The PDK used here is IHP SG13G2 with a modified .lib file: the timing, capacitance and power values were changed, while the .lef, .gds and wire RC files are unchanged. All results below are for the modified .lib, and differ from what the original PDK gives.

===== src/rtl/aoi_exerciser_if.sv =====
// Pin-side bundle between the AOI exerciser and the gate under test plus its status outputs.
// master = board/controller side, slave = exerciser.
interface aoi_exerciser_if;
    logic       start;
    logic       f_in;
    logic [3:0] abcd;
    logic       busy;
    logic       done;
    logic       fail;
    logic [7:0] err_cnt;
    logic [3:0] first_err_vec;

    modport master (
        output start, f_in,
        input  abcd, busy, done, fail, err_cnt, first_err_vec
    );

    modport slave (
        input  start, f_in,
        output abcd, busy, done, fail, err_cnt, first_err_vec
    );
endinterface


===== src/rtl/aoi_exerciser.sv =====
// Sweeps all 16 AOI input vectors, samples F after a settle time and counts mismatches.
// Optional AOI_EXERCISER_STOP_ON_ERR_EN: the first mismatch ends the run.
//
// state  | meaning
// IDLE   | waiting for start; results of last run held
// SETTLE | vector driven, waiting SETTLE_CYCLES cycles
// SAMPLE | f_in compared on the edge leaving this state
// DONE   | one-cycle end-of-run pulse, abcd parked at 0
module aoi_exerciser #(
    parameter int SETTLE_CYCLES = 2,
    parameter int PASSES        = 1
) (
    input  logic           clk,
    input  logic           rst_n,
    aoi_exerciser_if.slave bus
);
    typedef enum logic [1:0] {IDLE, SETTLE, SAMPLE, DONE} state_t;

    state_t     state_q, state_d;
    logic [7:0] settle_cnt_q, settle_cnt_d;
    logic [3:0] pass_q, pass_d;
    logic [3:0] abcd_q, abcd_d;
    logic [7:0] err_cnt_q, err_cnt_d;
    logic       fail_q, fail_d;
    logic [3:0] first_err_q, first_err_d;

    logic exp_f;
    logic mismatch;
    logic last_vec;
    logic stop_run;

    always_ff @(posedge clk or negedge rst_n) begin
        if (!rst_n) begin
            state_q      <= IDLE;
            settle_cnt_q <= '0;
            pass_q       <= '0;
            abcd_q       <= '0;
            err_cnt_q    <= '0;
            fail_q       <= 1'b0;
            first_err_q  <= '0;
        end else begin
            state_q      <= state_d;
            settle_cnt_q <= settle_cnt_d;
            pass_q       <= pass_d;
            abcd_q       <= abcd_d;
            err_cnt_q    <= err_cnt_d;
            fail_q       <= fail_d;
            first_err_q  <= first_err_d;
        end
    end

    always_comb begin
        state_d      = state_q;
        settle_cnt_d = settle_cnt_q;
        pass_d       = pass_q;
        abcd_d       = abcd_q;
        err_cnt_d    = err_cnt_q;
        fail_d       = fail_q;
        first_err_d  = first_err_q;

        exp_f    = ~((abcd_q[3] & abcd_q[2]) | (abcd_q[1] & abcd_q[0]));
        mismatch = (bus.f_in != exp_f);
        last_vec = (abcd_q == 4'hF) && (pass_q == 4'(PASSES - 1));
`ifdef AOI_EXERCISER_STOP_ON_ERR_EN
        stop_run = last_vec | mismatch;
`else
        stop_run = last_vec;
`endif

        case (state_q)
            IDLE: begin
                if (bus.start) begin
                    state_d      = SETTLE;
                    settle_cnt_d = '0;
                    pass_d       = '0;
                    abcd_d       = '0;
                    err_cnt_d    = '0;
                    fail_d       = 1'b0;
                    first_err_d  = '0;
                end
            end
            SETTLE: begin
                if (settle_cnt_q == 8'(SETTLE_CYCLES - 1)) begin
                    state_d = SAMPLE;
                end else begin
                    settle_cnt_d = settle_cnt_q + 8'd1;
                end
            end
            SAMPLE: begin
                settle_cnt_d = '0;
                if (mismatch) begin
                    if (err_cnt_q != 8'hFF) err_cnt_d = err_cnt_q + 8'd1;
                    fail_d = 1'b1;
                    if (!fail_q) first_err_d = abcd_q;
                end
                if (stop_run) begin
                    state_d = DONE;
                    abcd_d  = '0;
                end else begin
                    state_d = SETTLE;
                    abcd_d  = abcd_q + 4'd1;
                    if (abcd_q == 4'hF) pass_d = pass_q + 4'd1;
                end
            end
            DONE: begin
                state_d = IDLE;
            end
            default: begin
                state_d = IDLE;
            end
        endcase
    end

    // Status is decoded from registered state so every output clears with the async reset.
    assign bus.abcd          = abcd_q;
    assign bus.busy          = (state_q == SETTLE) || (state_q == SAMPLE);
    assign bus.done          = (state_q == DONE);
    assign bus.fail          = fail_q;
    assign bus.err_cnt       = err_cnt_q;
    assign bus.first_err_vec = first_err_q;
endmodule

===== src/flat_wrapper.sv =====
// flat-port wrapper written by rule: the top's interface ports become plain ports
module aoi_exerciser_flat 
#(
    parameter int SETTLE_CYCLES = 2,
    parameter int PASSES        = 1
)
  (clk, rst_n, bus_start, bus_f_in, bus_abcd, bus_busy, bus_done, bus_fail, bus_err_cnt, bus_first_err_vec);
  aoi_exerciser_if bus_i ();
  input  logic clk;
  input  logic rst_n;
  input wire logic [$bits(bus_i.start)-1:0] bus_start;
  input wire logic [$bits(bus_i.f_in)-1:0] bus_f_in;
  output wire logic [$bits(bus_i.abcd)-1:0] bus_abcd;
  output wire logic [$bits(bus_i.busy)-1:0] bus_busy;
  output wire logic [$bits(bus_i.done)-1:0] bus_done;
  output wire logic [$bits(bus_i.fail)-1:0] bus_fail;
  output wire logic [$bits(bus_i.err_cnt)-1:0] bus_err_cnt;
  output wire logic [$bits(bus_i.first_err_vec)-1:0] bus_first_err_vec;
  assign bus_i.start = bus_start;
  assign bus_i.f_in = bus_f_in;
  assign bus_abcd = bus_i.abcd;
  assign bus_busy = bus_i.busy;
  assign bus_done = bus_i.done;
  assign bus_fail = bus_i.fail;
  assign bus_err_cnt = bus_i.err_cnt;
  assign bus_first_err_vec = bus_i.first_err_vec;
  aoi_exerciser #(.SETTLE_CYCLES(SETTLE_CYCLES), .PASSES(PASSES)) u_core (.clk(clk), .rst_n(rst_n), .bus(bus_i));
endmodule

===== config.mk =====
export PLATFORM = ihp-sg13g2
export DESIGN_NAME = aoi_exerciser_flat
export DESIGN_NICKNAME = d
export VERILOG_FILES = /design/src/rtl/aoi_exerciser_if.sv /design/src/rtl/aoi_exerciser.sv /design/src/flat_wrapper.sv
export SDC_FILE = /design/constraint.sdc
export NUM_CORES = 1
export LEC_CHECK = 0
export BUFFER_PORTS_ARGS = -buffer_cell sg13g2_buf_2
export CAP_MARGIN = 20
export CORE_UTILIZATION = 51
export DETAILED_ROUTE_END_ITERATION = 7
export LIB_FILES = /design/modified/sg13g2_stdcell_typ_1p20V_25C.lib
export MAX_ROUTING_LAYER = Metal4
export PLACE_DENSITY = 0.79
export SETUP_SLACK_MARGIN = 0.4
export SYNTH_ARGS = -nofsm -noshare
export SYNTH_HDL_FRONTEND = slang
export SYNTH_SLANG_ARGS = --single-unit

===== constraint.sdc =====
create_clock -name clk -period 1.04 [get_ports clk]
set_clock_uncertainty 0.1 [all_clocks]
set_input_delay 0.104 -clock clk [delete_from_list [all_inputs] [get_ports clk]]
set_output_delay 0.104 -clock clk [all_outputs]
set_load 0.01 [all_outputs]

===== ihp-sg13g2_excerpts/config.mk =====
# Some lines of ihp-sg13g2/config.mk
# A value set with ?= is a default, which the design's own settings replace.
export DONT_USE_CELLS += \
sg13g2_lgcp_1 \
sg13g2_sighold \
sg13g2_slgcp_1 \
sg13g2_dfrbp_2
export MIN_ROUTING_LAYER    ?= Metal2
export MAX_ROUTING_LAYER    ?= Metal5

===== ihp-sg13g2_excerpts/tech.lef =====
# Some lines of ihp-sg13g2/lef/sg13g2_tech.lef
LAYER Metal1
  TYPE ROUTING ;
  DIRECTION HORIZONTAL ;
  PITCH 0.42 ;
  WIDTH 0.16 ;
END Metal1
LAYER Metal2
  TYPE ROUTING ;
  DIRECTION VERTICAL ;
  PITCH 0.48 ;
  WIDTH 0.20 ;
END Metal2
LAYER Metal3
  TYPE ROUTING ;
  DIRECTION HORIZONTAL ;
  PITCH 0.42 ;
  WIDTH 0.20 ;
END Metal3
LAYER Metal4
  TYPE ROUTING ;
  DIRECTION VERTICAL ;
  PITCH 0.48 ;
  WIDTH 0.20 ;
END Metal4
LAYER Metal5
  TYPE ROUTING ;
  DIRECTION HORIZONTAL ;
  PITCH 0.42 ;
  WIDTH 0.20 ;
END Metal5
# Some lines of ihp-sg13g2/lef/sg13g2_stdcell.lef
SITE CoreSite
  CLASS CORE ;
  SIZE 0.48 BY 3.78 ;
END CoreSite

===== ihp-sg13g2_excerpts/setRC.tcl =====
# Some lines of ihp-sg13g2/setRC.tcl
# Resistance in kohm and capacitance in pF, per um of wire. Final timing uses extracted values instead.
set_layer_rc -layer Metal2 -resistance 2.53519E-03 -capacitance 1.69121E-04
set_layer_rc -layer Metal3 -resistance 1.54329E-03 -capacitance 1.82832E-04
set_layer_rc -layer Metal4 -resistance 6.31424E-04 -capacitance 1.66454E-04
set_layer_rc -layer Metal5 -resistance 6.84051E-04 -capacitance 8.57431E-05
set_wire_rc -signal -resistance 2.07259E-03 -capacitance 1.73072E-04
set_wire_rc -clock -resistance 2.48603E-03 -capacitance 1.44812E-04

===== ihp-sg13g2_excerpts/modified/cells.lib =====
/* Modified .lib (not the original IHP SG13G2 values) */
/* An excerpt, not the whole library; the values are the modified ones that the flow read. It holds,
   for a selection of cell families, the type with the most instances after synthesis of run 1. It
   also covers part of the worst setup path after layout of run 1. Some of that path's arcs have
   their delay table, with only the index points near the path's slews and loads. Where several
   tables fit an arc's edges, the slowest sets its delay; tables that set no delay on this path are
   left out. Further tables are examples, with their first few index points only. Other cells,
   attributes and tables are omitted. */
/* /design/modified/sg13g2_stdcell_typ_1p20V_25C.lib (modified) */
library (sg13g2_stdcell_typ_1p20V_25C) {
  delay_model : table_lookup;
  capacitive_load_unit (1,pf);
  leakage_power_unit : "1pW";
  time_unit : "1ns";
  voltage_unit : "1V";
  input_threshold_pct_fall : 50;
  input_threshold_pct_rise : 50;
  nom_voltage : 1.2;
  output_threshold_pct_fall : 50;
  output_threshold_pct_rise : 50;
  slew_lower_threshold_pct_fall : 20;
  slew_lower_threshold_pct_rise : 20;
  slew_upper_threshold_pct_fall : 80;
  slew_upper_threshold_pct_rise : 80;
  power_lut_template (POWER_7x7ds1) {
    variable_1 : input_transition_time;
    variable_2 : total_output_net_capacitance;
  }
  lu_table_template (TIMING_DELAY_7x7ds1) {
    variable_1 : input_net_transition;
    variable_2 : total_output_net_capacitance;
  }
  power_lut_template (passive_POWER_7x1ds1) {
    variable_1 : input_transition_time;
  }
  cell (sg13g2_a21oi_1) {
    area : 9.072;
    cell_leakage_power : 124.78;
    pin (Y) {
      direction : "output";
      function : "!((A1*A2)+B1)";
    }
    pin (A1) {
      direction : "input";
      capacitance : 0.00313448;
    }
    pin (A2) {
      direction : "input";
      capacitance : 0.00317147;
    }
    pin (B1) {
      direction : "input";
      capacitance : 0.00299342;
    }
  }
  cell (sg13g2_a22oi_1) {
    area : 10.8486;
    pin (Y) {
      direction : "output";
      function : "!((A1*A2)+(B1*B2))";
      timing () {
        related_pin : "A2";
        timing_sense : negative_unate;
        timing_type : combinational;
        when : "(A1 * B1)";
        cell_rise (TIMING_DELAY_7x7ds1) {
          index_1 ("0.0186, 0.0966, 0.174");
          index_2 ("0.001, 0.0234");
          values ( \
            "0.0718279, 0.224839", \
            "0.106982, 0.264363", \
            "0.128988, 0.29754" \
          );
        }
      }
    }
    pin (A1) {
      direction : "input";
      capacitance : 0.00322775;
    }
    pin (A2) {
      direction : "input";
      capacitance : 0.00321952;
    }
    pin (B1) {
      direction : "input";
      capacitance : 0.00315938;
    }
    pin (B2) {
      direction : "input";
      capacitance : 0.00313601;
    }
  }
  cell (sg13g2_and2_1) {
    area : 9.072;
    cell_leakage_power : 111.464;
    pin (X) {
      direction : "output";
      function : "(A*B)";
      timing () {
        related_pin : "A";
        timing_sense : positive_unate;
        timing_type : combinational;
        cell_rise (TIMING_DELAY_7x7ds1) {
          index_1 ("0.0186, 0.0966");
          index_2 ("0.001, 0.0234");
          values ( \
            "0.0848608, 0.172905", \
            "0.126064, 0.215354" \
          );
        }
      }
    }
    pin (A) {
      direction : "input";
      capacitance : 0.00254256;
    }
    pin (B) {
      direction : "input";
      capacitance : 0.00253612;
    }
  }
  cell (sg13g2_buf_1) {
    area : 7.2576;
    pin (X) {
      direction : "output";
      function : "A";
      timing () {
        related_pin : "A";
        timing_sense : positive_unate;
        timing_type : combinational;
        cell_fall (TIMING_DELAY_7x7ds1) {
          index_1 ("0.0186, 0.0966, 0.174");
          index_2 ("0.001, 0.0234");
          values ( \
            "0.0642919, 0.131627", \
            "0.104287, 0.173406", \
            "0.128614, 0.199426" \
          );
        }
      }
    }
    pin (A) {
      direction : "input";
      capacitance : 0.00165227;
    }
  }
  cell (sg13g2_buf_2) {
    area : 9.072;
    cell_leakage_power : 159.76;
    pin (X) {
      direction : "output";
      function : "A";
    }
    pin (A) {
      direction : "input";
      capacitance : 0.00191206;
    }
  }
  cell (sg13g2_dfrbpq_1) {
    area : 48.9888;
    cell_leakage_power : 709.617;
    pin (Q) {
      direction : "output";
      function : "IQ";
    }
    pin (CLK) {
      direction : "input";
      capacitance : 0.00276968;
      internal_power () {
        rise_power (passive_POWER_7x1ds1) {
          index_1 ("0.0186, 0.0966, 0.174");
          values ( \
            "0.0112677, 0.0108737, 0.0109006" \
          );
        }
      }
    }
    pin (D) {
      direction : "input";
      capacitance : 0.00141962;
    }
    pin (RESET_B) {
      direction : "input";
      capacitance : 0.00508666;
    }
    ff (IQ,IQN) {
      clear : "RESET_B'";
      clocked_on : "CLK";
      next_state : "D";
    }
  }
  cell (sg13g2_dfrbpq_2) {
    area : 50.8032;
    pin (Q) {
      direction : "output";
      function : "IQ";
      timing () {
        related_pin : "CLK";
        timing_sense : non_unate;
        timing_type : rising_edge;
        cell_fall (TIMING_DELAY_7x7ds1) {
          index_1 ("0.0186, 0.0966");
          index_2 ("0.001, 0.0468, 0.078");
          values ( \
            "0.121761, 0.167293, 0.192886", \
            "0.149192, 0.194672, 0.220293" \
          );
        }
      }
    }
    pin (CLK) {
      direction : "input";
      capacitance : 0.00277906;
    }
    pin (D) {
      direction : "input";
      capacitance : 0.00142328;
    }
    pin (RESET_B) {
      direction : "input";
      capacitance : 0.00513072;
    }
    ff (IQ,IQN) {
      clear : "RESET_B'";
      clocked_on : "CLK";
      next_state : "D";
    }
  }
  cell (sg13g2_inv_1) {
    area : 5.4432;
    cell_leakage_power : 97.0249;
    pin (Y) {
      direction : "output";
      function : "!(A)";
      timing () {
        related_pin : "A";
        timing_sense : negative_unate;
        timing_type : combinational;
        cell_rise (TIMING_DELAY_7x7ds1) {
          index_1 ("0.0186, 0.0966, 0.174");
          index_2 ("0.001, 0.0234");
          values ( \
            "0.0143953, 0.0594278", \
            "0.0278834, 0.0891653", \
            "0.0346215, 0.112721" \
          );
        }
      }
    }
    pin (A) {
      direction : "input";
      capacitance : 0.00217926;
    }
  }
  cell (sg13g2_nand2_1) {
    area : 7.2576;
    cell_leakage_power : 134.055;
    pin (Y) {
      direction : "output";
      function : "!(A*B)";
    }
    pin (A) {
      direction : "input";
      capacitance : 0.00300137;
    }
    pin (B) {
      direction : "input";
      capacitance : 0.00309724;
    }
  }
  cell (sg13g2_nand2_2) {
    area : 10.8864;
    pin (Y) {
      direction : "output";
      function : "!(A*B)";
      timing () {
        related_pin : "A";
        timing_sense : negative_unate;
        timing_type : combinational;
        cell_fall (TIMING_DELAY_7x7ds1) {
          index_1 ("0.0186, 0.0966, 0.174");
          index_2 ("0.001, 0.0468, 0.078");
          values ( \
            "0.0258159, 0.119493, 0.181336", \
            "0.0452577, 0.157993, 0.220588", \
            "0.0562272, 0.191434, 0.257869" \
          );
        }
      }
    }
    pin (A) {
      direction : "input";
      capacitance : 0.00581528;
    }
    pin (B) {
      direction : "input";
      capacitance : 0.00594166;
    }
  }
  cell (sg13g2_nor2_1) {
    area : 7.2576;
    cell_leakage_power : 92.8743;
    pin (Y) {
      direction : "output";
      function : "!(A+B)";
      internal_power () {
        related_pin : "B";
        rise_power (POWER_7x7ds1) {
          index_1 ("0.0186, 0.0966");
          index_2 ("0.001, 0.0234");
          values ( \
            "0.00234026, 0.00277798", \
            "0.00225287, 0.00251261" \
          );
        }
      }
    }
    pin (A) {
      direction : "input";
      capacitance : 0.00282783;
    }
    pin (B) {
      direction : "input";
      capacitance : 0.00271473;
    }
  }
  cell (sg13g2_nor3_2) {
    area : 16.3296;
    pin (Y) {
      direction : "output";
      function : "!(A+B+C)";
      timing () {
        related_pin : "C";
        timing_sense : negative_unate;
        timing_type : combinational;
        cell_rise (TIMING_DELAY_7x7ds1) {
          index_1 ("0.0186, 0.0966");
          index_2 ("0.001, 0.0468");
          values ( \
            "0.0425941, 0.233244", \
            "0.0639652, 0.260212" \
          );
        }
      }
    }
    pin (A) {
      direction : "input";
      capacitance : 0.00535651;
    }
    pin (B) {
      direction : "input";
      capacitance : 0.00534917;
    }
    pin (C) {
      direction : "input";
      capacitance : 0.00518182;
    }
  }
  cell (sg13g2_o21ai_1) {
    area : 9.072;
    cell_leakage_power : 155.767;
    pin (Y) {
      direction : "output";
      function : "!((A1+A2)*B1)";
      timing () {
        related_pin : "B1";
        timing_sense : negative_unate;
        timing_type : combinational;
        when : "(!A1 * A2)";
        cell_rise (TIMING_DELAY_7x7ds1) {
          index_1 ("0.0186, 0.0966, 0.174");
          index_2 ("0.001, 0.0234");
          values ( \
            "0.0288324, 0.114249", \
            "0.0549912, 0.161982", \
            "0.0687635, 0.201795" \
          );
        }
      }
      internal_power () {
        related_pin : "B1";
        rise_power (POWER_7x7ds1) {
          index_1 ("0.0186, 0.0966, 0.174");
          index_2 ("0.001, 0.0234, 0.039");
          values ( \
            "0.00189875, 0.00247455, 0.002466", \
            "0.0017268, 0.00220992, 0.00225361", \
            "0.00189305, 0.00204774, 0.00220062" \
          );
        }
      }
    }
    pin (A1) {
      direction : "input";
      capacitance : 0.00316926;
    }
    pin (A2) {
      direction : "input";
      capacitance : 0.00314016;
    }
    pin (B1) {
      direction : "input";
      capacitance : 0.00301705;
    }
  }
  cell (sg13g2_or4_1) {
    area : 14.5152;
    cell_leakage_power : 110.457;
    pin (X) {
      direction : "output";
      function : "(A+B+C+D)";
      timing () {
        related_pin : "A";
        timing_sense : positive_unate;
        timing_type : combinational;
        cell_rise (TIMING_DELAY_7x7ds1) {
          index_1 ("0.0186, 0.0966");
          index_2 ("0.001, 0.0234, 0.039");
          values ( \
            "0.0614705, 0.124844, 0.165052", \
            "0.100673, 0.163907, 0.204129" \
          );
        }
      }
    }
    pin (A) {
      direction : "input";
      capacitance : 0.00217379;
    }
    pin (B) {
      direction : "input";
      capacitance : 0.00209761;
    }
    pin (C) {
      direction : "input";
      capacitance : 0.00207009;
    }
    pin (D) {
      direction : "input";
      capacitance : 0.00200112;
    }
  }
  cell (sg13g2_xnor2_1) {
    area : 14.5152;
    pin (Y) {
      direction : "output";
      function : "!(A^B)";
      timing () {
        related_pin : "A";
        timing_sense : non_unate;
        timing_type : combinational;
        cell_fall (TIMING_DELAY_7x7ds1) {
          index_1 ("0.0186, 0.0966, 0.174");
          index_2 ("0.001, 0.0234");
          values ( \
            "0.0484446, 0.143705", \
            "0.0771565, 0.180533", \
            "0.0959418, 0.212407" \
          );
        }
      }
    }
    pin (A) {
      direction : "input";
      capacitance : 0.00416012;
    }
    pin (B) {
      direction : "input";
      capacitance : 0.00376535;
    }
  }
  cell (sg13g2_xor2_1) {
    area : 14.5152;
    cell_leakage_power : 288.315;
    pin (X) {
      direction : "output";
      function : "(A^B)";
    }
    pin (A) {
      direction : "input";
      capacitance : 0.0042515;
    }
    pin (B) {
      direction : "input";
      capacitance : 0.00380035;
    }
  }
}

The following results are with the modified .lib, not the original.
; ---- The excerpt's cells in the synthesized netlist of run 1
[synth_cell_usage]
columns = cell, count, area_um2
row1 = dfrbpq_1, 31, 1518.7
row2 = nor2_1, 26, 188.7
row3 = nand2_1, 21, 152.4
row4 = o21ai_1, 18, 163.3
row5 = a21oi_1, 8, 72.6
row6 = inv_1, 6, 32.7
row7 = xor2_1, 4, 58.1
row8 = a22oi_1, 4, 43.4
row9 = buf_2, 4, 36.3
row10 = xnor2_1, 3, 43.5
row11 = and2_1, 3, 27.2
row12 = buf_1, 2, 14.5
row13 = nor3_2, 1, 16.3
row14 = or4_1, 1, 14.5
row15 = types not in the excerpt (15), 49, 537.1
row16 = total, 181, 2919.2

; ---- Slew, load and delay along the final worst setup path of run 1
; Extracted parasitics: loads include the wires, and delays are computed at the effective capacitance, not at the whole load.
[layout_launch]
path_type = register -> register
launch_clk_at_ns = 0.2667
[layout_arcs]
columns = cell, pins, edge_in_out, wire_delay_in_ns, in_slew_ns, fanout, output_load_pF, cell_delay_ns
row1 = dfrbpq_2, CLK -> Q, rise -> fall, 0.0000, 0.0531, 3, 0.0114, 0.1442
row2 = a22oi_1, A2 -> Y, fall -> rise, 0.0000, 0.0226, 1, 0.0088, 0.1270
row3 = xnor2_1, A -> Y, rise -> fall, 0.0001, 0.1278, 5, 0.0212, 0.1825
row4 = buf_1, A -> X, fall -> fall, 0.0002, 0.1465, 1, 0.0064, 0.1368
row5 = nor3_2, C -> Y, fall -> rise, 0.0001, 0.0403, 3, 0.0178, 0.1187
row6 = buf_2, A -> X, rise -> rise, 0.0003, 0.1311, 3, 0.0216, 0.1665
row7 = nand2_2, A -> Y, rise -> fall, 0.0003, 0.0693, 1, 0.0098, 0.0588
row8 = o21ai_1, B1 -> Y, fall -> rise, 0.0002, 0.0447, 1, 0.0047, 0.0527
[layout_path_end]
arrival_time_ns = 1.2552
required_time_ns = 1.1105
slack_ns = -0.1447

The following results are with the modified .lib, not the original.
==> impl_metrics.prom, run 1 <==
# TYPE chip_impl_metric gauge
chip_impl_info{name="status",value="finished with violations"} 1
chip_impl_info{name="violations",value="hold timing, setup timing"} 1
chip_impl_metric{name="grt_start_max_net_pins",unit=""} 9
chip_impl_metric{name="dp.final_hpwl",unit="um"} 4099
chip_impl_metric{name="power.ir.vdd_worst",unit="mV"} 10.32
chip_impl_metric{name="nNetsFinal",unit=""} 283
chip_impl_info{name="top_ff_cell_synth",value="sg13g2_dfrbpq_1"} 1
chip_impl_metric{name="synthCells",unit=""} 181
chip_impl_metric{name="layout.filler_cells",unit=""} 143
chip_impl_info{name="rsz0062_at_grt",value="true"} 1
chip_impl_metric{name="final-hold-violation-count",unit=""} 3
chip_impl_metric{name="clkLatencyLatePin",unit="ns"} 0.27
chip_impl_info{name="synth.top_cells.by_area",value="sg13g2_dfrbpq_1, sg13g2_nor2_1, sg13g2_o21ai_1, sg13g2_nand2_1, sg13g2_nand3_1"} 1
chip_impl_info{name="worstReg2RegStart",value="u_core.bus.abcd[1]$_DFFE_PN0P_"} 1
chip_impl_metric{name="drive_gt1_frac",unit=""} 0.4452
chip_impl_info{name="cp_top_family",value="buffers and inverters"} 1
chip_impl_info{name="yosysTopAreaCell",value="sg13g2_dfrbpq_1"} 1
chip_impl_metric{name="globalRouteTotalUtil",unit=""} 0.1122
chip_impl_metric{name="finalWeightedCongestion",unit=""} 0.5760
chip_impl_metric{name="design.core.area",unit="sq mm"} 0.005412
chip_impl_metric{name="ys.warnings.count",unit=""} 1
chip_impl_metric{name="total_drc_errors_in_the_routed_layout",unit=""} 0
chip_impl_metric{name="cts_made_buffers",unit=""} 9
chip_impl_info{name="crit_path_cell_trace",value="a22oi_1 -> xnor2_1 -> buf_1 -> nor3_2 -> buf_2 -> nand2_2 -> o21ai_1"} 1
chip_impl_info{name="regToRegEndpoint",value="u_core.bus.first_err_vec[3]$_DFFE_PN0P_"} 1
chip_impl_metric{name="yosysTopAreaCellShare",unit=""} 0.5202
chip_impl_metric{name="cts.htree.levels",unit=""} 3
chip_impl_info{name="tritoncts_clock_tree",value="done"} 1
chip_impl_metric{name="rrSetupSlack",unit="ns"} -0.14
chip_impl_metric{name="slowest_stage_delay_on_critical_path",unit="ns"} 0.18
chip_impl_metric{name="comb_power_share",unit=""} 0.369
chip_impl_metric{name="post-layout-total-power",unit="mW"} 4.363
chip_impl_metric{name="ant_nets",unit=""} 0
chip_impl_metric{name="grt_pass1_vias",unit=""} 1626
chip_impl_metric{name="arrival_time_at_the_worst_endpoint",unit="ns"} 1.26
chip_impl_metric{name="final.period_utilization",unit=""} 1.139
chip_impl_metric{name="grt.overflow.total",unit=""} 0
chip_impl_metric{name="clockBufferDepth",unit=""} 2
chip_impl_metric{name="utilization",unit=""} 0.8548
chip_impl_metric{name="yosys.area_share.xor_xnor",unit=""} 0.03481
chip_impl_metric{name="netlist-cell-type-count",unit=""} 29
chip_impl_metric{name="synth.ff_latch_count",unit=""} 31
chip_impl_metric{name="pwr_density_cell",unit="mW/mm^2"} 943.1
chip_impl_info{name="critical_path.slowest_cell",value="sg13g2_xnor2_1"} 1
chip_impl_metric{name="mappedNetlistArea",unit="sq mm"} 0.002919
chip_impl_metric{name="synth-seq-area-share",unit=""} 0.5202
chip_impl_metric{name="num_antenna_cells",unit=""} 0
chip_impl_metric{name="io_pins",unit=""} 23
chip_impl_metric{name="power_report.internal_total",unit="mW"} 3.233
chip_impl_metric{name="share_seq_of_total_power",unit=""} 0.463
chip_impl_metric{name="initial_core_util",unit=""} 0.5394
chip_impl_metric{name="design_area",unit="sq mm"} 0.004627
chip_impl_metric{name="worst-r2r-cell-count",unit=""} 7
chip_impl_metric{name="critical_path_buf_inv_count",unit=""} 2
chip_impl_metric{name="post-place-ws",unit="ns"} -0.07951
chip_impl_metric{name="power.net_switching",unit="mW"} 1.130
chip_impl_metric{name="place.port_buffers",unit=""} 22
chip_impl_metric{name="tapCellCount",unit=""} 0
chip_impl_metric{name="setup_violations",unit=""} 21
chip_impl_metric{name="drv_slew",unit=""} 0
chip_impl_metric{name="die_w",unit="um"} 110.7
chip_impl_metric{name="p_sw_frac",unit=""} 0.2591
chip_impl_info{name="clk_root_buffer_cell",value="sg13g2_buf_4"} 1
chip_impl_metric{name="synthesis.area_per_instance",unit="sq um"} 16.13
chip_impl_metric{name="drt_iter0_drc",unit=""} 196
chip_impl_info{name="dominant_combinational_cell_family_by_area_after_synthesis",value="simple AND/OR/NAND/NOR gates"} 1
chip_impl_metric{name="route.metal3.wl",unit="um"} 3444
chip_impl_metric{name="finalWorstSetupSlack",unit="ns"} -0.1447
chip_impl_metric{name="wl_metal4",unit="um"} 1136
chip_impl_metric{name="wirelength",unit="um"} 8925
chip_impl_metric{name="syn-num-nets",unit=""} 185
chip_impl_metric{name="maxCapViolCount",unit=""} 0
chip_impl_metric{name="vias",unit=""} 1905
chip_impl_metric{name="die_area",unit="sq mm"} 0.01225
chip_impl_metric{name="die_height",unit="um"} 110.7
chip_impl_info{name="worstSetupPathType",value="register to register"} 1
chip_impl_metric{name="path_clk_slew",unit="ns"} 0.06
chip_impl_metric{name="grt_pass1_wl",unit="um"} 10740
chip_impl_metric{name="synth_compound_gate_area_share",unit=""} 0.1280
chip_impl_metric{name="antenna_found_initial",unit=""} 0
chip_impl_metric{name="drt_pre_antenna_iters",unit=""} 4
chip_impl_info{name="critPathCaptureType",value="register"} 1
chip_impl_metric{name="vias_per_cell",unit=""} 6.731
chip_impl_info{name="crit_path_start_kind",value="register"} 1
chip_impl_metric{name="tritoncts_num_sinks",unit=""} 31
chip_impl_metric{name="routed_wire_length_per_instance",unit="um"} 31.54
chip_impl_metric{name="timing.critical_path.fanout_max",unit=""} 5
chip_impl_metric{name="max_freq",unit="MHz"} 844.1
chip_impl_metric{name="cp.required",unit="ns"} 1.11
chip_impl_metric{name="drv_fanout",unit=""} 0
chip_impl_metric{name="metal2Wirelength",unit="um"} 4344
chip_impl_metric{name="std_cell_rows",unit=""} 19
chip_impl_metric{name="worst_hold_slack",unit="ns"} -0.03726
chip_impl_metric{name="synth.mux.area_fraction",unit=""} 0
chip_impl_metric{name="place_area",unit="sq mm"} 0.003264
chip_impl_metric{name="synth_simple_gate_area_share",unit=""} 0.2673
chip_impl_metric{name="tightestPinTransition",unit="ns"} 0.2614
chip_impl_metric{name="flow.area_growth_from_synthesis",unit="%"} 58.48
chip_impl_metric{name="leakage",unit="nW"} 117.4
chip_impl_metric{name="layout_min_cycle_time",unit="ns"} 1.185
chip_impl_metric{name="relSlewSlack",unit=""} 0.8957
chip_impl_metric{name="power.clock.fraction",unit=""} 0.168
chip_impl_info{name="min_path_type",value="primary input to async pin"} 1
chip_impl_metric{name="fin_setup_tns",unit="ns"} -1.946
## registers in the layout (all words and copies together) (netlist names)
signal,flops
u_core.state_q,2
u_core.bus.err_cnt,8
u_core.bus.first_err_vec,4
u_core.bus.fail,1
u_core.settle_cnt_q,8
u_core.bus.abcd,4
u_core.pass_q,4
## per-layer routing
metal	up-vias	GRT usage	part of all wire
Metal4	0	0.003534	0.13
Metal3	167	0.1097	0.39
Metal1	849	-	-
Metal2	889	0.2242	0.49
Metal5	-	-	0
## kinds of logic after synthesis
family	count (synthesis)
compound gates	37
flops	31
simple gates	91
buf+inv	15
xor+xnor	7
## synth_stat cells, types with 3 or more instances
library cell,instances
sg13g2_nand3_1,11
sg13g2_nand4_1,4
sg13g2_a21o_1,4
sg13g2_nor2_1,26
sg13g2_buf_2,4
sg13g2_xnor2_1,3
sg13g2_and2_1,3
sg13g2_a22oi_1,4
sg13g2_nand2b_1,6
sg13g2_xor2_1,4
sg13g2_dfrbpq_1,31
sg13g2_nand2_1,21
sg13g2_nor4_1,4
sg13g2_nor2b_1,4
sg13g2_a21oi_1,8
sg13g2_nor3_1,5
sg13g2_inv_1,6
sg13g2_o21ai_1,18
## stage by stage
step                      instances  hold slack [ns]
final                           283         -0.03726
after global placement          222           0.1254
after detailed placement        222           0.1284
after CTS                       264         -0.03727
after floorplan                 181          0.07482
after global routing            283         -0.05219
## final cells by class
cell class / count / area (sq um) / area share
clock buffer: 15 / 181.4 / 0.03922
sequential: 31 / 1557 / 0.3365
multi-input combinational: 135 / 1430 / 0.3090
timing repair buffer: 96 / 1426 / 0.3082
inverter: 6 / 32.66 / 0.007059
## cell usage in the layout (no fill, tap or decap), types with 3 or more instances in the layout
| cell type | netlist | routed |
|---|---|---|
| sg13g2_dfrbpq_2 | 0 | 21 |
| sg13g2_a22oi_1 | 4 | 4 |
| sg13g2_a21oi_1 | 8 | 6 |
| sg13g2_xor2_1 | 4 | 4 |
| sg13g2_a21oi_2 | 2 | 4 |
| sg13g2_nand2b_2 | 0 | 3 |
| sg13g2_nand2b_1 | 6 | 3 |
| sg13g2_a21o_1 | 4 | 4 |
| sg13g2_buf_2 | 4 | 14 |
| sg13g2_xnor2_1 | 3 | 3 |
| sg13g2_nor2_2 | 0 | 12 |
| sg13g2_nand3_1 | 11 | 11 |
| sg13g2_nor3_2 | 1 | 3 |
| sg13g2_buf_4 | 1 | 11 |
| sg13g2_nor3_1 | 5 | 3 |
| sg13g2_nor2_1 | 26 | 14 |
| sg13g2_buf_1 | 2 | 46 |
| sg13g2_nand4_1 | 4 | 4 |
| sg13g2_and2_1 | 3 | 3 |
| sg13g2_dfrbpq_1 | 31 | 10 |
| sg13g2_o21ai_1 | 18 | 18 |
| sg13g2_nor4_2 | 0 | 4 |
| sg13g2_nand2_1 | 21 | 11 |
| sg13g2_nand2_2 | 0 | 10 |
| sg13g2_inv_1 | 6 | 6 |
| sg13g2_buf_8 | 2 | 38 |
## worst max path at each step
stage                              startpoint                                       to  slack (ns)  depth (start not counted)
2_1_floorplan  u_core.bus.abcd[0]$_DFFE_PN0P_        u_core.bus.err_cnt[3]$_DFFE_PN0P_       0.002                          6
3_3_place_gp   u_core.bus.abcd[3]$_DFFE_PN0P_             u_core.pass_q[2]$_DFFE_PN0P_       0.001                          6
3_5_place_dp   u_core.bus.abcd[3]$_DFFE_PN0P_             u_core.pass_q[2]$_DFFE_PN0P_       -0.08                          6
4_1_cts        u_core.bus.abcd[0]$_DFFE_PN0P_        u_core.bus.err_cnt[1]$_DFFE_PN0P_      -0.006                          5
5_1_grt        u_core.bus.abcd[0]$_DFFE_PN0P_        u_core.bus.err_cnt[1]$_DFFE_PN0P_       -0.28                          6
6_report       u_core.bus.abcd[1]$_DFFE_PN0P_  u_core.bus.first_err_vec[3]$_DFFE_PN0P_       -0.14                          7
## power by group through the flow
stage | sequential (mW) | combinational, mW | clock (mW)
global placement | 1.99 | 0.688 | 0
detailed placement | 2.00 | 0.718 | 0
CTS | 1.99 | 1.21 | 0.716
finish | 2.02 | 1.61 | 0.735
global route | 2.03 | 1.70 | 0.794
floorplan | 1.99 | 0.567 | 0
## timing repair
action,in CTS,in global routing
setup buffers,27,19
cloned,0,0
hold endpoints to repair,3,3
pin swaps,21,24
setup endpoints to repair,50,50
resized for setup,72,45
Note: power is estimated with default switching activity, not from simulation.
==> run 2, diff against run 1 <==
MAX_ROUTING_LAYER = default   (was Metal4)
PLACE_DENSITY = 0.76   (was 0.79)
The following results are with the modified .lib, not the original.
==> impl_metrics.prom, run 2 (synthesis results as in run 1) <==
# TYPE chip_impl_metric gauge
chip_impl_info{name="status",value="finished with violations"} 1
chip_impl_info{name="violations",value="setup timing"} 1
chip_impl_metric{name="grt_pass1_wl",unit="um"} 10890
chip_impl_metric{name="worst-r2r-cell-count",unit=""} 7
chip_impl_metric{name="pwr_density_cell",unit="mW/mm^2"} 920.9
chip_impl_metric{name="rrSetupSlack",unit="ns"} -0.08
chip_impl_metric{name="flow.area_growth_from_synthesis",unit="%"} 57.43
chip_impl_metric{name="finalWeightedCongestion",unit=""} 0.4702
chip_impl_metric{name="total_drc_errors_in_the_routed_layout",unit=""} 0
chip_impl_metric{name="relSlewSlack",unit=""} 0.8809
chip_impl_metric{name="dp_cells",unit=""} 218
chip_impl_metric{name="initial_core_util",unit=""} 0.5394
chip_impl_metric{name="multi_input_comb_area",unit="sq mm"} 0.001395
chip_impl_metric{name="place.port_buffers",unit=""} 22
chip_impl_metric{name="io_pins",unit=""} 23
chip_impl_info{name="rsz0062_at_grt",value="true"} 1
chip_impl_metric{name="share_seq_of_total_power",unit=""} 0.478
chip_impl_metric{name="dp.final_hpwl",unit="um"} 3879
chip_impl_metric{name="power.clock.fraction",unit=""} 0.167
chip_impl_metric{name="max_freq",unit="MHz"} 896.5
chip_impl_metric{name="die_area",unit="sq mm"} 0.01225
chip_impl_info{name="tritoncts_clock_tree",value="done"} 1
chip_impl_metric{name="power_report.internal_total",unit="mW"} 3.182
chip_impl_metric{name="grt_start_max_net_pins",unit=""} 9
chip_impl_info{name="min_path_type",value="primary input to register"} 1
chip_impl_metric{name="finalWorstSetupSlack",unit="ns"} -0.07544
chip_impl_metric{name="tightestPinTransition",unit="ns"} 0.2987
chip_impl_info{name="crit_path_start_kind",value="register"} 1
chip_impl_metric{name="layout.area.seq",unit="sq mm"} 0.001559
chip_impl_info{name="most-common-layout-cells",value="sg13g2_buf_1, sg13g2_buf_8, sg13g2_dfrbpq_2"} 1
chip_impl_info{name="hold-path-endpoint",value="u_core.bus.fail$_DFFE_PN0P_"} 1
chip_impl_metric{name="vias",unit=""} 1898
chip_impl_metric{name="grt.overflow.total",unit=""} 0
chip_impl_metric{name="tritoncts_num_sinks",unit=""} 31
chip_impl_info{name="worstSetupPathType",value="register to register"} 1
chip_impl_metric{name="utilization",unit=""} 0.8491
chip_impl_metric{name="num_antenna_cells",unit=""} 0
chip_impl_metric{name="fin_setup_tns",unit="ns"} -0.2345
chip_impl_metric{name="setup_violations",unit=""} 7
chip_impl_metric{name="drive_gt1_frac",unit=""} 0.3810
chip_impl_metric{name="final-hold-violation-count",unit=""} 0
chip_impl_metric{name="cts.htree.levels",unit=""} 3
chip_impl_metric{name="die_w",unit="um"} 110.7
chip_impl_metric{name="worst_hold_path.num_cells",unit=""} 4
chip_impl_info{name="critical_path.slowest_cell",value="sg13g2_buf_2"} 1
chip_impl_metric{name="path_clk_slew",unit="ns"} 0.06
chip_impl_metric{name="final.period_utilization",unit=""} 1.073
chip_impl_metric{name="die_height",unit="um"} 110.7
chip_impl_metric{name="grt_pass1_vias",unit=""} 1695
chip_impl_metric{name="vias_per_cell",unit=""} 6.456
chip_impl_metric{name="layout_min_cycle_time",unit="ns"} 1.115
chip_impl_metric{name="drv_fanout",unit=""} 0
chip_impl_metric{name="slowest_stage_delay_on_critical_path",unit="ns"} 0.16
chip_impl_metric{name="design.core.area",unit="sq mm"} 0.005412
chip_impl_info{name="hold_path_startpoint",value="bus_start"} 1
chip_impl_metric{name="post-place-ws",unit="ns"} -0.06652
chip_impl_metric{name="cp.required",unit="ns"} 1.12
chip_impl_info{name="regToRegEndpoint",value="u_core.pass_q[3]$_DFFE_PN0P_"} 1
chip_impl_metric{name="power.ir.vdd_worst",unit="mV"} 11.06
chip_impl_metric{name="std_cell_rows",unit=""} 19
chip_impl_info{name="cp_top_family",value="buffers and inverters"} 1
chip_impl_metric{name="antenna_found_initial",unit=""} 0
chip_impl_metric{name="comb_power_share",unit=""} 0.355
chip_impl_metric{name="ant_nets",unit=""} 0
chip_impl_metric{name="critical_path_buf_inv_count",unit=""} 3
chip_impl_metric{name="clockBufferDepth",unit=""} 2
chip_impl_metric{name="power.net_switching",unit="mW"} 1.050
chip_impl_metric{name="arrival_time_at_the_worst_endpoint",unit="ns"} 1.19
chip_impl_info{name="worstReg2RegStart",value="u_core.bus.abcd[2]$_DFFE_PN0P_"} 1
chip_impl_info{name="critPathCaptureType",value="register"} 1
chip_impl_metric{name="drt_iter0_drc",unit=""} 144
chip_impl_info{name="mostFrequentLayoutCell",value="sg13g2_buf_1"} 1
chip_impl_metric{name="maxCapViolCount",unit=""} 0
chip_impl_metric{name="finish.cell_count_without_fillers",unit=""} 294
chip_impl_metric{name="routed_wire_length_per_instance",unit="um"} 27.59
chip_impl_metric{name="layout.filler_cells",unit=""} 155
chip_impl_metric{name="timing.critical_path.fanout_max",unit=""} 6
chip_impl_metric{name="leakage",unit="nW"} 114.5
chip_impl_metric{name="cts_made_buffers",unit=""} 9
chip_impl_metric{name="drv_slew",unit=""} 0
chip_impl_metric{name="globalRouteTotalUtil",unit=""} 0.08046
chip_impl_metric{name="drt_pre_antenna_iters",unit=""} 4
chip_impl_info{name="clk_root_buffer_cell",value="sg13g2_buf_4"} 1
chip_impl_metric{name="post-layout-total-power",unit="mW"} 4.232
chip_impl_info{name="crit_path_cell_trace",value="buf_8 -> nand4_1 -> buf_2 -> o21ai_1 -> nand2b_1 -> a22oi_1 -> inv_1"} 1
chip_impl_metric{name="clkLatencyLatePin",unit="ns"} 0.26
chip_impl_metric{name="tapCellCount",unit=""} 0
chip_impl_metric{name="wirelength",unit="um"} 8111
chip_impl_metric{name="nNetsFinal",unit=""} 295
chip_impl_metric{name="p_sw_frac",unit=""} 0.2480
[run 2: power by group through the flow]
stage          logic [mW]  registers [mW]  clock network, mW
2_1_floorplan       0.567            1.99                  0
3_3_place_gp        0.660            2.00                  0
3_5_place_dp        0.677            2.01                  0
4_1_cts              1.07            1.99              0.697
5_1_grt              1.59            2.03              0.762
6_report             1.50            2.02              0.707
[run 2: worst min-delay path, cell delays in order]
cell and delay (ns):
sg13g2_buf_2 0.09, sg13g2_nand2b_1 0.08, sg13g2_nor2_1 0.07, sg13g2_nor2_1 0.06
[run 2: how the worst max path moves through the flow]
stage,to,from,slack (ns),cells after the start
3_3_place_gp,u_core.bus.err_cnt[3]$_DFFE_PN0P_,u_core.bus.abcd[0]$_DFFE_PN0P_,0.01,5
4_1_cts,u_core.bus.first_err_vec[0]$_DFFE_PN0P_,u_core.bus.abcd[1]$_DFFE_PN0P_,0.06,6
3_5_place_dp,u_core.bus.err_cnt[1]$_DFFE_PN0P_,u_core.bus.abcd[0]$_DFFE_PN0P_,-0.07,5
2_1_floorplan,u_core.bus.err_cnt[3]$_DFFE_PN0P_,u_core.bus.abcd[0]$_DFFE_PN0P_,0.002,6
5_1_grt,u_core.bus.first_err_vec[2]$_DFFE_PN0P_,u_core.bus.abcd[0]$_DFFE_PN0P_,-0.14,6
6_report,u_core.pass_q[3]$_DFFE_PN0P_,u_core.bus.abcd[2]$_DFFE_PN0P_,-0.08,7
[run 2: per-layer routing]
layer / global-route usage / wire length (um) / part of all wire
Metal2: 0.2199 / 4076 / 0.50
Metal3: 0.1103 / 3235 / 0.40
Metal4: 0.007067 / 799 / 0.099
Metal5: 0 / 0 / 0
[run 2: timing repair]
item / CTS / global route
endpoints found under the setup margin: 50 / 50
endpoints found under the hold margin: 2 / 2
gates resized for setup: 68 / 33
pin swaps: 29 / 22
setup buffers: 39 / 22
[run 2: area by class of cell]
| cell class | count | share of cell area |
|---|---|---|
| repair buffers | 108 | 0.3123 |
| inverters | 6 | 0.007106 |
| flip-flops and latches | 31 | 0.3391 |
| multi-input cells | 135 | 0.3036 |
| clock buffers | 14 | 0.03790 |
[run 2: through the flow]
| stage | cell area, sq um | hold slack (ns) |
|---|---|---|
| after global routing | 4596 | 0.09057 |
| final | 4596 | 0.09074 |
| after global placement | 3230 | 0.1238 |
| after detailed placement | 3230 | 0.1274 |
| after floorplan | 3012 | 0.07482 |
| after CTS | 4180 | -0.05181 |
==> run 3, diff against run 2 <==
CORE_ASPECT_RATIO = 1.1   (was default)
GPL_ROUTABILITY_DRIVEN = 0   (was default)
The following results are with the modified .lib, not the original.
==> impl_metrics.prom, run 3 (synthesis results as in run 1) <==
# TYPE chip_impl_metric gauge
chip_impl_info{name="status",value="finished with violations"} 1
chip_impl_info{name="violations",value="setup timing"} 1
chip_impl_metric{name="nNetsFinal",unit=""} 286
chip_impl_metric{name="path_clk_slew",unit="ns"} 0.05
chip_impl_info{name="critPathCaptureType",value="register"} 1
chip_impl_metric{name="cts_made_buffers",unit=""} 9
chip_impl_metric{name="grt_pass1_wl",unit="um"} 9597
chip_impl_metric{name="post-layout-total-power",unit="mW"} 4.190
chip_impl_metric{name="design.core.area",unit="sq mm"} 0.005407
chip_impl_metric{name="antenna_found_initial",unit=""} 0
chip_impl_metric{name="clockBufferDepth",unit=""} 2
chip_impl_metric{name="num_antenna_cells",unit=""} 0
chip_impl_metric{name="place_area",unit="sq mm"} 0.003264
chip_impl_metric{name="std_cell_rows",unit=""} 20
chip_impl_metric{name="io_pins",unit=""} 23
chip_impl_metric{name="layout.filler_cells",unit=""} 169
chip_impl_metric{name="vias_per_cell",unit=""} 6.385
chip_impl_metric{name="total_drc_errors_in_the_routed_layout",unit=""} 0
chip_impl_metric{name="grt.overflow.total",unit=""} 0
chip_impl_metric{name="pwr_density_cell",unit="mW/mm^2"} 916.8
chip_impl_metric{name="fin_setup_tns",unit="ns"} -1.172
chip_impl_metric{name="cp.required",unit="ns"} 1.12
chip_impl_metric{name="tightestPinTransition",unit="ns"} 0.2718
chip_impl_metric{name="ant_nets",unit=""} 0
chip_impl_info{name="most-common-layout-cells",value="sg13g2_buf_1, sg13g2_buf_8, sg13g2_dfrbpq_2"} 1
chip_impl_metric{name="finalWorstSetupSlack",unit="ns"} -0.1691
chip_impl_metric{name="drt_pre_antenna_iters",unit=""} 4
chip_impl_metric{name="drv_fanout",unit=""} 0
chip_impl_metric{name="drt_iter0_drc",unit=""} 229
chip_impl_metric{name="setup_violations",unit=""} 18
chip_impl_info{name="mostFrequentLayoutCell",value="sg13g2_buf_1"} 1
chip_impl_metric{name="die_area",unit="sq mm"} 0.01225
chip_impl_metric{name="drive_gt1_frac",unit=""} 0.4021
chip_impl_metric{name="die_w",unit="um"} 107.1
chip_impl_metric{name="final.period_utilization",unit=""} 1.163
chip_impl_metric{name="flow.area_growth_from_synthesis",unit="%"} 56.56
chip_impl_metric{name="drv_slew",unit=""} 0
chip_impl_metric{name="grt_start_max_net_pins",unit=""} 9
chip_impl_info{name="clk_root_buffer_cell",value="sg13g2_buf_4"} 1
chip_impl_metric{name="leakage",unit="nW"} 115.4
chip_impl_info{name="path_common_cell",value="sg13g2_buf_2"} 1
chip_impl_metric{name="clkLatencyLatePin",unit="ns"} 0.27
chip_impl_metric{name="dp.final_hpwl",unit="um"} 4048
chip_impl_metric{name="tapCellCount",unit=""} 0
chip_impl_metric{name="design_area",unit="sq mm"} 0.004570
chip_impl_metric{name="final-hold-violation-count",unit=""} 0
chip_impl_metric{name="relSlewSlack",unit=""} 0.8916
chip_impl_metric{name="post-place-ws",unit="ns"} -0.08749
chip_impl_info{name="critical_path.slowest_cell",value="sg13g2_xnor2_1"} 1
chip_impl_metric{name="place.port_buffers",unit=""} 22
chip_impl_info{name="worstSetupPathType",value="register to register"} 1
chip_impl_info{name="crit_path_start_kind",value="register"} 1
chip_impl_info{name="tritoncts_clock_tree",value="done"} 1
chip_impl_metric{name="routed_wire_length_per_instance",unit="um"} 26.87
chip_impl_metric{name="utilization",unit=""} 0.8453
chip_impl_metric{name="wirelength",unit="um"} 7684
chip_impl_metric{name="maxCapViolCount",unit=""} 0
chip_impl_metric{name="grt_pass1_vias",unit=""} 1583
chip_impl_metric{name="tritoncts_num_sinks",unit=""} 31
chip_impl_metric{name="arrival_time_at_the_worst_endpoint",unit="ns"} 1.29
chip_impl_metric{name="timing.critical_path.fanout_max",unit=""} 5
chip_impl_info{name="crit_path_cell_trace",value="a22oi_1 -> xnor2_1 -> buf_2 -> buf_2 -> nor2_2 -> a21oi_1 -> nor3_2"} 1
chip_impl_metric{name="layout_min_cycle_time",unit="ns"} 1.209
chip_impl_metric{name="globalRouteTotalUtil",unit=""} 0.07393
chip_impl_metric{name="power.ir.vdd_worst",unit="mV"} 16.72
chip_impl_metric{name="slowest_stage_delay_on_critical_path",unit="ns"} 0.17
chip_impl_metric{name="cts.htree.levels",unit=""} 3
chip_impl_metric{name="max_freq",unit="MHz"} 827.1
chip_impl_metric{name="initial_core_util",unit=""} 0.5399
chip_impl_metric{name="vias",unit=""} 1826
chip_impl_metric{name="die_height",unit="um"} 114.4
chip_impl_info{name="min_path_type",value="primary input to register"} 1
chip_impl_info{name="rsz0062_at_grt",value="true"} 1
[run 3: cell types whose count changed in the layout (fill, tap and decap cells not counted), moves of 2 or more]
cell / before / now
sg13g2_buf_1: 64 / 52
sg13g2_buf_16: 0 / 4
sg13g2_buf_8: 38 / 31
sg13g2_a21oi_1: 4 / 6
sg13g2_a21oi_2: 6 / 4
sg13g2_buf_2: 8 / 16
[run 3: repair_timing]
action	CTS	global route
pin swaps	11	18
setup buffers	17	31
hold buffers	1	0
resized for setup	61	42
endpoints found under the hold margin	1	0
cloned	0	0
setup endpoints to repair	50	50
[run 3: report_power, final]
group          internal, mW  total, mW  switching (mW)
logic                 0.856       1.48           0.623
registers              1.90       2.01           0.109
clock network         0.411      0.698           0.287
total                  3.17       4.19            1.02
[run 3: worst max-delay path: cells and delay by family (launching register included)]
family	cells	cell delay, ns
buffers and inverters	2	0.26
and+or+nand+nor	2	0.18
AOI/OAI and AO/OA	2	0.26
xor gates and xnor gates	1	0.17
DFF	1	0.15
[run 3: layer usage]
metal / track usage / wire, um / vias to the layer above
Metal1: - / - / 853
Metal2: 0.2004 / 3846 / 826
Metal3: 0.1023 / 2811 / 143
Metal4: 0.005988 / 1001 / 4
Metal5: 0 / 24 / -
[run 3: final timing paths]
kind	from	to	slack [ns]	cells past startpoint
max	u_core.bus.abcd[2]$_DFFE_PN0P_	u_core.bus.err_cnt[6]$_DFFE_PN0P_	-0.17	7
min	bus_start	u_core.bus.fail$_DFFE_PN0P_	0.04	4
max reg2reg	u_core.bus.abcd[2]$_DFFE_PN0P_	u_core.bus.err_cnt[6]$_DFFE_PN0P_	-0.17	7
min reg2reg	u_core.bus.err_cnt[2]$_DFFE_PN0P_	u_core.bus.err_cnt[2]$_DFFE_PN0P_	0.16	2
max in group asynchronous	rst_n	u_core.settle_cnt_q[5]$_DFFE_PN0P_	0.42	2
min in group asynchronous	rst_n	u_core.settle_cnt_q[0]$_DFFE_PN0P_	0.14	2
[run 3: layout make-up]
type	count	area, sq um	share of cell area
Timing Repair Buffer	99	1415	0.3096
Clock buffer	15	181.4	0.03970
Multi-Input combinational cell	135	1383	0.3025
Inverter	6	32.66	0.007146
Sequential cell	31	1559	0.3410
[run 3: through the flow]
| step | instances | hold slack, ns |
|---|---|---|
| finish | 286 | 0.03760 |
| global route | 286 | 0.03063 |
| CTS | 255 | 0.01079 |
| detailed placement | 222 | 0.1332 |
| global placement | 222 | 0.1262 |
| floorplan | 181 | 0.07482 |
